## config.mk

```make
export PLATFORM = ihp-sg13g2
export DESIGN_NAME = booth_multiplier
export DESIGN_NICKNAME = d
export VERILOG_FILES = /design/src/rtl/mul_pkg.sv /design/src/rtl/booth_step.sv /design/src/rtl/booth_multiplier.sv
export SDC_FILE = /design/constraint.sdc
export NUM_CORES = 1
export LEC_CHECK = 0
export BUFFER_PORTS_ARGS = -buffer_cell sg13g2_buf_2
export CAP_MARGIN = 40
export CORE_MARGIN = 17
export CORE_UTILIZATION = 35
export CTS_CLUSTER_SIZE = 8
export DETAILED_ROUTE_END_ITERATION = 10
export RECOVER_POWER = 50
export SLEW_MARGIN = 20
export SYNTH_ARGS = -nofsm -noshare
export SYNTH_HDL_FRONTEND = slang
export SYNTH_HIERARCHICAL = 1
export SYNTH_SLANG_ARGS = --single-unit
```

## constraint.sdc

```tcl
create_clock -name clk -period 1.3 [get_ports clk]
set_input_delay 0.065 -clock clk [delete_from_list [all_inputs] [get_ports clk]]
set_output_delay 0.065 -clock clk [all_outputs]
set_load 0.005 [all_outputs]
```

## src/rtl/mul_pkg.sv

```systemverilog
// Shared types and constants for the sequential arithmetic blocks (multiplier and divider).
package mul_pkg;

    localparam int MUL_WIDTH = 4;

    typedef enum logic [1:0] {
        IDLE = 2'd0,
        CALC = 2'd1,
        DONE = 2'd2
    } state_t;

    localparam logic [1:0] BOOTH_ADD = 2'b01;
    localparam logic [1:0] BOOTH_SUB = 2'b10;

endpackage

```

## src/rtl/booth_step.sv

```systemverilog
// One radix-2 Booth iteration: conditional add/sub of M into A, then arithmetic shift of {A,Q,q_1}.
// Purely combinational: zero latency, no flow control.
module booth_step
    import mul_pkg::*;
#(
    parameter int N = MUL_WIDTH
) (
    input  logic [N:0]   a,
    input  logic [N:0]   m,
    input  logic [N-1:0] q,
    input  logic         q_1,
    output logic [N:0]   a_nxt,
    output logic [N-1:0] q_nxt,
    output logic         q_1_nxt
);

    logic [N:0] sum;

    always_comb begin
        sum = a;
        case ({q[0], q_1})
            BOOTH_ADD: sum = a + m;
            BOOTH_SUB: sum = a - m;
            default:   sum = a;
        endcase
    end

    assign a_nxt   = {sum[N], sum[N:1]};
    assign q_nxt   = {sum[0], q[N-1:1]};
    assign q_1_nxt = q[0];

endmodule

```

## src/rtl/booth_multiplier.sv

```systemverilog
// Sequential signed Booth multiplier: N+2 cycles start-to-done (2 with BOOTH_ZERO_SKIP_EN on a zero operand).
// No queueing: start is only sampled in IDLE and ignored while busy or during the done cycle.
module booth_multiplier
    import mul_pkg::*;
#(
    parameter int N = MUL_WIDTH
) (
    input  logic           clk,
    input  logic           rst,
    input  logic           start,
    input  logic [N-1:0]   mc_in,
    input  logic [N-1:0]   mp_in,
    output logic [2*N-1:0] product,
    output logic           busy,
    output logic           done
);

    localparam int CW = $clog2(N + 1);

    state_t        state;
    logic [N:0]    a;
    logic [N:0]    m;
    logic [N-1:0]  q;
    logic          q_1;
    logic [CW-1:0] cnt;

    logic [N:0]    a_nxt;
    logic [N-1:0]  q_nxt;
    logic          q_1_nxt;
    logic          skip;

`ifdef BOOTH_ZERO_SKIP_EN
    assign skip = (mc_in == '0) || (mp_in == '0);
`else
    assign skip = 1'b0;
`endif

    booth_step #(.N(N)) u_step (
        .a       (a),
        .m       (m),
        .q       (q),
        .q_1     (q_1),
        .a_nxt   (a_nxt),
        .q_nxt   (q_nxt),
        .q_1_nxt (q_1_nxt)
    );

    always_ff @(posedge clk) begin
        if (rst) begin
            state   <= IDLE;
            a       <= '0;
            m       <= '0;
            q       <= '0;
            q_1     <= 1'b0;
            cnt     <= '0;
            product <= '0;
            busy    <= 1'b0;
            done    <= 1'b0;
        end else begin
            case (state)
                IDLE: begin
                    done <= 1'b0;
                    if (start) begin
                        // A is one bit wider than the operand so A-M cannot overflow for M = -2^(N-1)
                        m     <= {mc_in[N-1], mc_in};
                        a     <= '0;
                        q     <= skip ? '0 : mp_in;
                        q_1   <= 1'b0;
                        cnt   <= CW'(N);
                        busy  <= 1'b1;
                        state <= skip ? DONE : CALC;
                    end
                end
                CALC: begin
                    a   <= a_nxt;
                    q   <= q_nxt;
                    q_1 <= q_1_nxt;
                    cnt <= cnt - CW'(1);
                    if (cnt == CW'(1)) begin
                        state <= DONE;
                    end
                end
                DONE: begin
                    product <= {a[N-1:0], q};
                    done    <= 1'b1;
                    busy    <= 1'b0;
                    state   <= IDLE;
                end
                default: state <= IDLE;
            endcase
        end
    end

endmodule

```

==> summary.txt, run 1 <==
outcome: finished, violations left
Avg Inst Size Synth: 15.6 µm²
DRT iter0 DRCs: 87
critical path required time: 1400 ps
Warnings, synthesis: 4
dominant cells by area after synthesis: dfrbpq_1, a21oi_1, nand2_1
Worst-Skew Late Latency: 230 ps
final hold vios: 0
# H-tree levels: 3
antenna viol nets, final: 0
# clock sinks: 29
maximum vdd drop: 5.60 mV
period utilization: 107%
GRT Residual Overflow: 0
Synth Flop Type: dfrbpq_1
Starting Density: 36.6%
fraction of layout cells with a size suffix above 1: 15.2%
Syn-to-layout area delta: 25.6%
Tap Cells: 0
Worst Slack Setup Final: -90.2 ps
total CTS buffers: 9
Final Core Density: 46.0%
worst-path fanout max: 5
chip width: 128 µm
post-synth top area share: 45.5%
Max Cap Violations: 0
post-synthesis cell type count: 33
final setup fails: 3
core area: 8530 µm²
Reg clk slew, reported paths: 40 ps
CP Launch Type: flip-flop
pin count of the biggest net entering global routing: 9
max-fanout violation count: 0
I/O pin total: 21
clock root cell: buf_4
WL/cell: 18.8 µm
leakage power: 299 nW
DRC Markers: 0
placed wire-length estimate: 4240 µm
Layout Cells excl Fill: 296
dominant cell type by area after synthesis: dfrbpq_1
Inserted Diodes: 0
post-synthesis sequential area ratio: 45.5%
FF-to-FF setup slack: -90 ps
worst hold-check path type: input pin to flip-flop
port buffer count: 20
via count: 1553
Clock Tree Buf Depth: 2
nature of the critical path endpoint: flip-flop
critical path data arrival time: 1490 ps
Final Max Tran Viols: 0
hold path cells: 3
total iterations of the first detailed-routing run: 4
final net count: 303
cell with the most instances after synthesis: a21oi_1
r2r worst-path depth: 9
Routability Congestion: 0.477
vias per cell: 5.25
FF-to-FF Start: m[1]
initial antenna violation count: 0
GR Util All Layers: 5.06%
CTS tree: built
DIE HEIGHT: 128 µm
Tot Pwr: 2.06 mW
Mapped Cells: 200
setup TNS: -221 ps
Worst Skew: 7.23 ps
minimum clock period: 1390 ps
r2r endpoint: a[4]
maximum clock frequency: 719 MHz
mapped cell area: 3120 µm²
placed cells: 272
hold_sp: mc_in[3]
Worst Hold Path EP: m[3]
vias in the first global route: 1581
Synth top cells by count: a21oi_1, dfrbpq_1, nand2_1
wire length of the first global-routing pass: 9120 µm
Row Count: 24
Worst Max-Slew Pin Slew: 281 ps
Synth Register Bits: 29
RSZ-0062 raised after global routing: yes
die area: 16500 µm²
PD cells: 524 nW/µm²
Worst Path Class, Setup: flip-flop to flip-flop
routed wire length: 5550 µm
failing checks: negative setup slack
relative slew slack: 88.8%
report_power, final:
| group | internal (mW) | switching [mW] |
|---|---|---|
| combinational | 0.124 | 0.141 |
| clock | 0.285 | 0.228 |
| sequential | 1.25 | 0.0244 |
routing by layer:
metal	up-vias	global-route usage, %	wire, µm
Metal1	872	-	-
Metal2	660	13.2	3230
Metal3	21	7.71	2260
Metal4	0	0	66
Metal5	-	0	0
through the flow:
stage	setup slack [ps]	area (µm²)	hold WS (ps)
final	-90.2	3920	21.9
after global routing	-180	3920	1.23
after CTS	-84.3	3900	8.40
after detailed placement	-107	3660	224
after global placement	-48.3	3660	220
after floorplan	-54.3	3340	179
timing repair:
item / CTS / global route
setup buffers: 7 / 1
setup endpoints to repair: 3 / 4
hold buffers: 1 / 1
resized for setup: 2 / 8
pin swaps: 7 / 8
endpoints found under the hold margin: 3 / 1
critical path, cell delays in order (launching register included):
cell      delay [ps]
dfrbpq_1         210
a21oi_1           80
a21o_1           130
a22oi_1          110
o21ai_1          220
nand2_2          100
and4_2           100
or4_1            220
nand2_1           50
a21oi_2           50
sequential cells by signal (all words and copies together), names as in the netlist:
signal   flops
product      8
a            5
m            4
q            4
cnt          3
state        2
busy         1
done         1
q_1          1
layout make-up:
| cell class | instances | area (µm²) |
|---|---|---|
| Multi-Input combinational cell | 152 | 1560 |
| Tie cell | 29 | 210 |
| Clock inverter | 3 | 16.3 |
| Clock buffer | 12 | 152 |
| Fill cell | 544 | 4610 |
| Sequential cell | 29 | 1430 |
| Timing Repair Buffer | 67 | 533 |
| Inverter | 4 | 21.8 |
worst max-delay path by stage:
stage	from	end	slack, ps	cells after the start
3_5_place_dp	a[1]	a[3]	-110	9
5_1_grt	q_1	a[4]	-180	10
6_report	m[1]	a[4]	-90	9
3_3_place_gp	q_1	a[2]	-50	9
4_1_cts	q_1	a[4]	-80	9
2_1_floorplan	a[0]	a[4]	-50	10
placed cells by master, fill, tap and decap left out:
master / n
a21o_1: 1
a21oi_1: 28
a21oi_2: 2
a221oi_1: 1
a22oi_1: 3
and2_1: 1
and3_1: 3
and4_1: 1
and4_2: 1
buf_1: 52
buf_2: 16
buf_4: 9
dfrbpq_1: 24
dfrbpq_2: 5
dlygate4sd3_1: 2
inv_1: 7
mux2_1: 5
nand2_1: 27
nand2_2: 2
nand2b_1: 5
nand2b_2: 4
nand3_1: 1
nand3b_1: 9
nand4_1: 2
nor2_1: 10
nor2_2: 1
nor2b_1: 2
nor2b_2: 3
nor3_1: 3
nor3_2: 2
o21ai_1: 22
or2_1: 1
or3_1: 1
or4_1: 1
tiehi: 29
xnor2_1: 5
xor2_1: 5
cell families (layout without fill, tap and decap cells):
group,Yosys count,after routing,synth area share (%)
xor gates and xnor gates,10,10,4.65
buffers and inverters,18,86,5.29
and+or+nand+nor,80,80,24.4
muxes,5,5,2.91
AOI/OAI and AO/OA,57,57,17.0
DFF,29,29,45.5
other,1,29,0.232
No activity file was read; power rests on OpenSTA's default activity.
==> run 2: changes to the inputs <==
ABC_AREA = 1   (was not set)
CORE_UTILIZATION = 50   (was 35)
PLACE_DENSITY = 0.74   (was not set)
==> run 2 against run 1 <==
Compared with the run above:
- the flow still finishes with violations (negative setup slack)
- synthesized cell count increased by 4.0%
- critical endpoint is now a[3]
- via count decreased by 8.0%
- clock power increased by 0.8%
- routed wire length decreased by 14%
- power increased by 5.5%
==> summary.txt, run 2 <==
switching power: 0.457 mW
I/O pin total: 21
clock root cell: buf_4
post-synthesis compound-gate area fraction: 17.2%
CP Launch Type: flip-flop
minimum clock period: 1370 ps
DRC Markers: 0
worst-path fanout max: 5
FF-to-FF setup slack: -70 ps
total iterations of the first detailed-routing run: 4
Max Cap Violations: 0
DIE HEIGHT: 111 µm
WL/cell: 16.7 µm
post-synthesis cell type count: 24
max-fanout violation count: 0
fraction of layout cells with a size suffix above 1: 15.0%
Worst Skew: 5.55 ps
Comb power frac: 16.0%
Row Count: 19
# clock sinks: 29
Worst Max-Slew Pin Slew: 262 ps
Worst setup startpoint: q_1
worst hold-check path type: input pin to flip-flop
fillers: 316
outcome: finished, violations left
post-synth top area share: 47.8%
period utilization: 106%
vias per cell: 4.99
critical path required time: 1390 ps
GRT Residual Overflow: 0
Final Core Density: 65.8%
Mapped Cells: 208
Syn-to-layout area delta: 21.5%
antenna viol nets, final: 0
final hold vios: 0
Synth Flop Type: dfrbpq_1
pin count of the biggest net entering global routing: 9
Clock Tree Buf Depth: 2
Layout Cells excl Fill: 286
nature of the critical path endpoint: flip-flop
hold path cells: 3
Warnings, synthesis: 4
CP Capture Point: a[3]
r2r endpoint: a[3]
Worst-Skew Late Latency: 220 ps
core area: 5480 µm²
vias in the first global route: 1380
GR Util All Layers: 5.93%
Avg Inst Size Synth: 14.3 µm²
# H-tree levels: 3
dominant cells by area after synthesis: dfrbpq_1, o21ai_1, nor2_1
largest family of logic cells by synthesized area: simple AND/OR/NAND/NOR gates
Starting Density: 54.2%
Final Max Tran Viols: 0
biggest regs: product x8, a x5
xor and xnor area share after synthesis: 4.89%
commonest non-fill, non-tap cells in the layout: buf_1, inv_1, tiehi
Worst Path Class, Setup: flip-flop to flip-flop
relative slew slack: 89.6%
mux share of post-synthesis cell area: 0%
Clock power frac: 23.8%
FF-to-FF Start: q_1
simple logic cell fraction of the synthesized area: 19.2%
commonest non-fill, non-tap cell in the layout: buf_1
leakage power: 126 nW
die area: 12300 µm²
Worst Slack Setup Final: -73.5 ps
Metal3 routed WL: 1890 µm
top sig layer: Metal4
Tap Cells: 0
failing checks: negative setup slack
Int Pwr: 1.71 mW
final hold slack: 47.2 ps
total CTS buffers: 9
Reg clk slew, reported paths: 40 ps
mapped cell area: 2970 µm²
Sequential Power Share: 60.2%
CTS tree: built
Synth Register Bits: 29
maximum clock frequency: 728 MHz
RSZ-0062 raised after global routing: yes
maximum vdd drop: 6.29 mV
cell with the most instances after synthesis: inv_1
via count: 1428
dominant cell type by area after synthesis: dfrbpq_1
routed wire length: 4790 µm
final setup fails: 3
max reg flops: 8
DRT iter0 DRCs: 97
r2r worst-path depth: 14
placed cells: 256
chip width: 111 µm
wire length of the first global-routing pass: 8010 µm
critical path data arrival time: 1470 ps
WL Metal2: 2730 µm
most flop-heavy register: product
post-synthesis sequential area ratio: 47.8%
sw frac: 21.1%
port buffer count: 20
Synth top cells by count: inv_1, dfrbpq_1, nor2_1
Inserted Diodes: 0
Routability Congestion: 0.457
initial antenna violation count: 0
PD cells: 601 nW/µm²
placed wire-length estimate: 3640 µm
WL Metal4: 168 µm
final net count: 292
run 2: worst min-delay path by stage:
| stage | startpoint | endpoint |
|---|---|---|
| after detailed placement | rst | busy |
| after global placement | rst | busy |
| final | mc_in[2] | m[2] |
| after CTS | rst | busy |
| after floorplan | rst | state[0] |
| after global routing | mc_in[1] | m[1] |
run 2: cell families after synthesis:
family                 Yosys count
AND/OR/NAND/NOR                 69
AO/OA/AOI/OAI                   54
buffers and inverters           45
flip-flops                      29
XOR/XNOR                        10
other                            1
run 2: cell type report:
type,instances,area [µm²],share of cell area (%)
clock inverters,3,16.3,0.452
tie cells,29,210,5.83
repair buffers,44,347,9.60
inverters,35,210,5.83
flip-flops and latches,29,1430,39.5
clock buffers,13,160,4.42
multi-input cells,133,1240,34.3
run 2: critical path, stage by stage, from the launching register on:
cell and delay (ps):
dfrbpq_2 200, inv_4 30, nand2_2 70, nand2_1 50
nand2_1 80, a21oi_1 150, a21oi_2 80, o21ai_1 130
nand2_2 90, nand3_1 60, nand3_1 70, nand2_1 50
nand2_2 60, a22oi_1 90, nor2_1 40
run 2: power by group through the flow:
stage	Clock (mW)	Sequential, mW	Combinational [mW]
final	0.517	1.31	0.347
after global routing	0.582	1.31	0.396
after CTS	0.532	1.31	0.331
after detailed placement	0	1.32	0.307
after global placement	0	1.32	0.301
after floorplan	0	1.31	0.251
run 2: timing repair:
item,in CTS,in global routing
setup buffers,8,5
hold endpoints to repair,0,2
endpoints found under the setup margin,2,3
pin swaps,6,9
gates resized for setup,4,2
cloned,0,0
hold buffers,0,1
run 2: metrics by stage:
step                      worst slack [ps]  total power, mW  setup TNS (ps)  cell area [µm²]
after floorplan                       10.8             1.56               0             3180
after global placement                3.50             1.62               0             3320
after detailed placement             -43.7             1.62           -78.5             3320
after CTS                            -11.5             2.17           -22.5             3570
after global routing                  -183             2.29            -538             3610
final                                -73.5             2.17            -193             3610
run 2: metal layers:
| layer | up-vias | GRT usage [%] |
|---|---|---|
| Metal1 | 810 | - |
| Metal2 | 581 | 16.0 |
| Metal3 | 37 | 8.65 |
| Metal5 | - | 0 |
| Metal4 | 0 | 0 |
==> run 3: changes to the inputs <==
CTS_CLUSTER_DIAMETER = 80   (was not set)
PLACE_DENSITY = 0.71   (was 0.74)
clock period = 1.7 ns   (was 1.3 ns; I/O delays follow)
==> run 3 against run 2 <==
Compared with the run above:
- the run now ends clean
- routed wire length decreased by 4.7%
- worst hold slack got worse by 22 ps
- sequential power decreased by 24%
- final cell count decreased by 7.0%
- global-route usage about the same
- die area unchanged
- worst setup slack improved by 360 ps
- fmax decreased by 2.9%
- combinational power decreased by 35%
- sequential share of layout area increased by 2.1 points
- cell area decreased by 5.3%
- clock skew decreased by 1.2 ps
- critical path type unchanged
- largest cell class unchanged
- largest power group unchanged
- highest routed layer unchanged
==> summary.txt, run 3 (synthesis gave the netlist of run 2 again) <==
outcome: completed
Worst Skew: 4.32 ps
Syn-to-layout area delta: 15.0%
maximum clock frequency: 707 MHz
Layout Cells excl Fill: 266
WL Metal2: 2530 µm
biggest regs: product x8, a x5
max-fanout violation count: 0
vias per cell: 5.06
Reg clk slew, reported paths: 40 ps
leakage power: 139 nW
maximum vdd drop: 4.98 mV
# H-tree levels: 3
# clock sinks: 29
chip width: 111 µm
routed wire length: 4560 µm
Sequential Power Share: 62.9%
placed cells: 254
Comb power frac: 14.3%
vias in the first global route: 1433
final net count: 276
Max Cap Violations: 0
max reg flops: 8
port buffer count: 20
most flop-heavy register: product
Metal3 routed WL: 1940 µm
critical path required time: 1790 ps
critical path data arrival time: 1510 ps
hold_sp: rst
worst-path fanout max: 5
CP Launch Type: flip-flop
DRT iter0 DRCs: 67
sw frac: 20.6%
wire length of the first global-routing pass: 7890 µm
DRC Markers: 0
commonest non-fill, non-tap cell in the layout: inv_1
Resized cells post-CTS: 0
cell type of the slowest stage on the worst timing path: dfrbpq_1
total CTS buffers: 9
Worst Max-Slew Pin Slew: 312 ps
Worst-Skew Late Latency: 220 ps
placed wire-length estimate: 3530 µm
Clock power frac: 22.7%
commonest non-fill, non-tap cells in the layout: inv_1, nor2_1, dfrbpq_1, tiehi, o21ai_1
core area: 5480 µm²
WL Metal4: 90 µm
total iterations of the first detailed-routing run: 4
initial antenna violation count: 0
PD cells: 465 nW/µm²
period utilization: 83.2%
switching power: 0.326 mW
DIE HEIGHT: 111 µm
fraction of layout cells with a size suffix above 1: 12.0%
Routability Congestion: 0.455
relative slew slack: 87.6%
CP most frequent cell: nand2_1
Row Count: 19
Worst setup startpoint: q[0]
Clock Tree Buf Depth: 2
clock root cell: buf_4
Tot Pwr: 1.59 mW
Int Pwr: 1.26 mW
Hold-fix buffers, CTS: 0
I/O pin total: 21
die area: 12300 µm²
final setup fails: 0
CTS tree: built
worst hold-check path type: input pin to flip-flop
critical-path cell list: nand2_2, nand2_1, nand2_1, a21oi_1, a21oi_1, o21ai_1, nand2_2, nand3_1, nand3_1, nand2_1, nand2_1, a22oi_1, nor2_1
slowest stage delay, CP: 240 ps
Tap Cells: 0
GR Util All Layers: 5.91%
Post-CTS Setup Repair Bufs: 0
Worst Path Class, Setup: flip-flop to flip-flop
nature of the critical path endpoint: flip-flop
WL/cell: 17.2 µm
GRT Residual Overflow: 0
Inserted Diodes: 0
Starting Density: 54.2%
via count: 1345
setup TNS: 0 ps
FF-to-FF Start: q[0]
Final Max Tran Viols: 0
pin count of the biggest net entering global routing: 9
RSZ-0062 raised after global routing: no
final hold vios: 0
minimum clock period: 1410 ps
antenna viol nets, final: 0
==> run 3: layout make-up <==
cell class | count | area, µm²
Clock buffer | 9 | 131
Clock inverter | 3 | 16.3
Fill cell | 316 | 2060
Inverter | 35 | 205
Multi-Input combinational cell | 133 | 1210
Sequential cell | 29 | 1420
Tie cell | 29 | 210
Timing Repair Buffer | 28 | 221
==> run 3: through the flow <==
step | area, µm² | hold slack [ps] | util [%] | setup slack (ps)
after floorplan | 3170 | 199 | - | 390
after global placement | 3310 | 242 | 60.3 | 359
after detailed placement | 3310 | 247 | 60.3 | 289
after CTS | 3450 | 12.8 | 63.0 | 268
after global routing | 3420 | 4.20 | 62.3 | 99.6
final | 3420 | 25.3 | 62.3 | 286
==> run 3: power by group through the flow <==
| stage | registers [mW] | logic, mW | clock network [mW] |
|---|---|---|---|
| 2_1_floorplan | 1.00 | 0.191 | 0 |
| 3_3_place_gp | 1.01 | 0.225 | 0 |
| 3_5_place_dp | 1.01 | 0.228 | 0 |
| 4_1_cts | 1.00 | 0.230 | 0.372 |
| 5_1_grt | 1.00 | 0.263 | 0.406 |
| 6_report | 0.999 | 0.227 | 0.361 |
==> run 3: worst paths after layout <==
| kind | end | slack [ps] | depth (start not counted) |
|---|---|---|---|
| worst max-delay path | a[3] | 290 | 13 |
| worst min-delay path | q_1 | 30 | 2 |
| worst max register to register | a[3] | 290 | 13 |
| worst min register to register | busy | 290 | 2 |
==> run 3: worst max-delay path: cells and delay by family, from the launching register on <==
kind            cells  cell delay (ps)
simple gates        9              610
flops               1              240
compound gates      4              440
==> run 3: routing by layer <==
metal   global-route usage [%]  up-vias  share of wire [%]
Metal5                       0        -                  0
Metal4                       0        0                2.0
Metal3                    8.91       15                 43
Metal2                    15.6      558                 55
Metal1                       -      772                  -
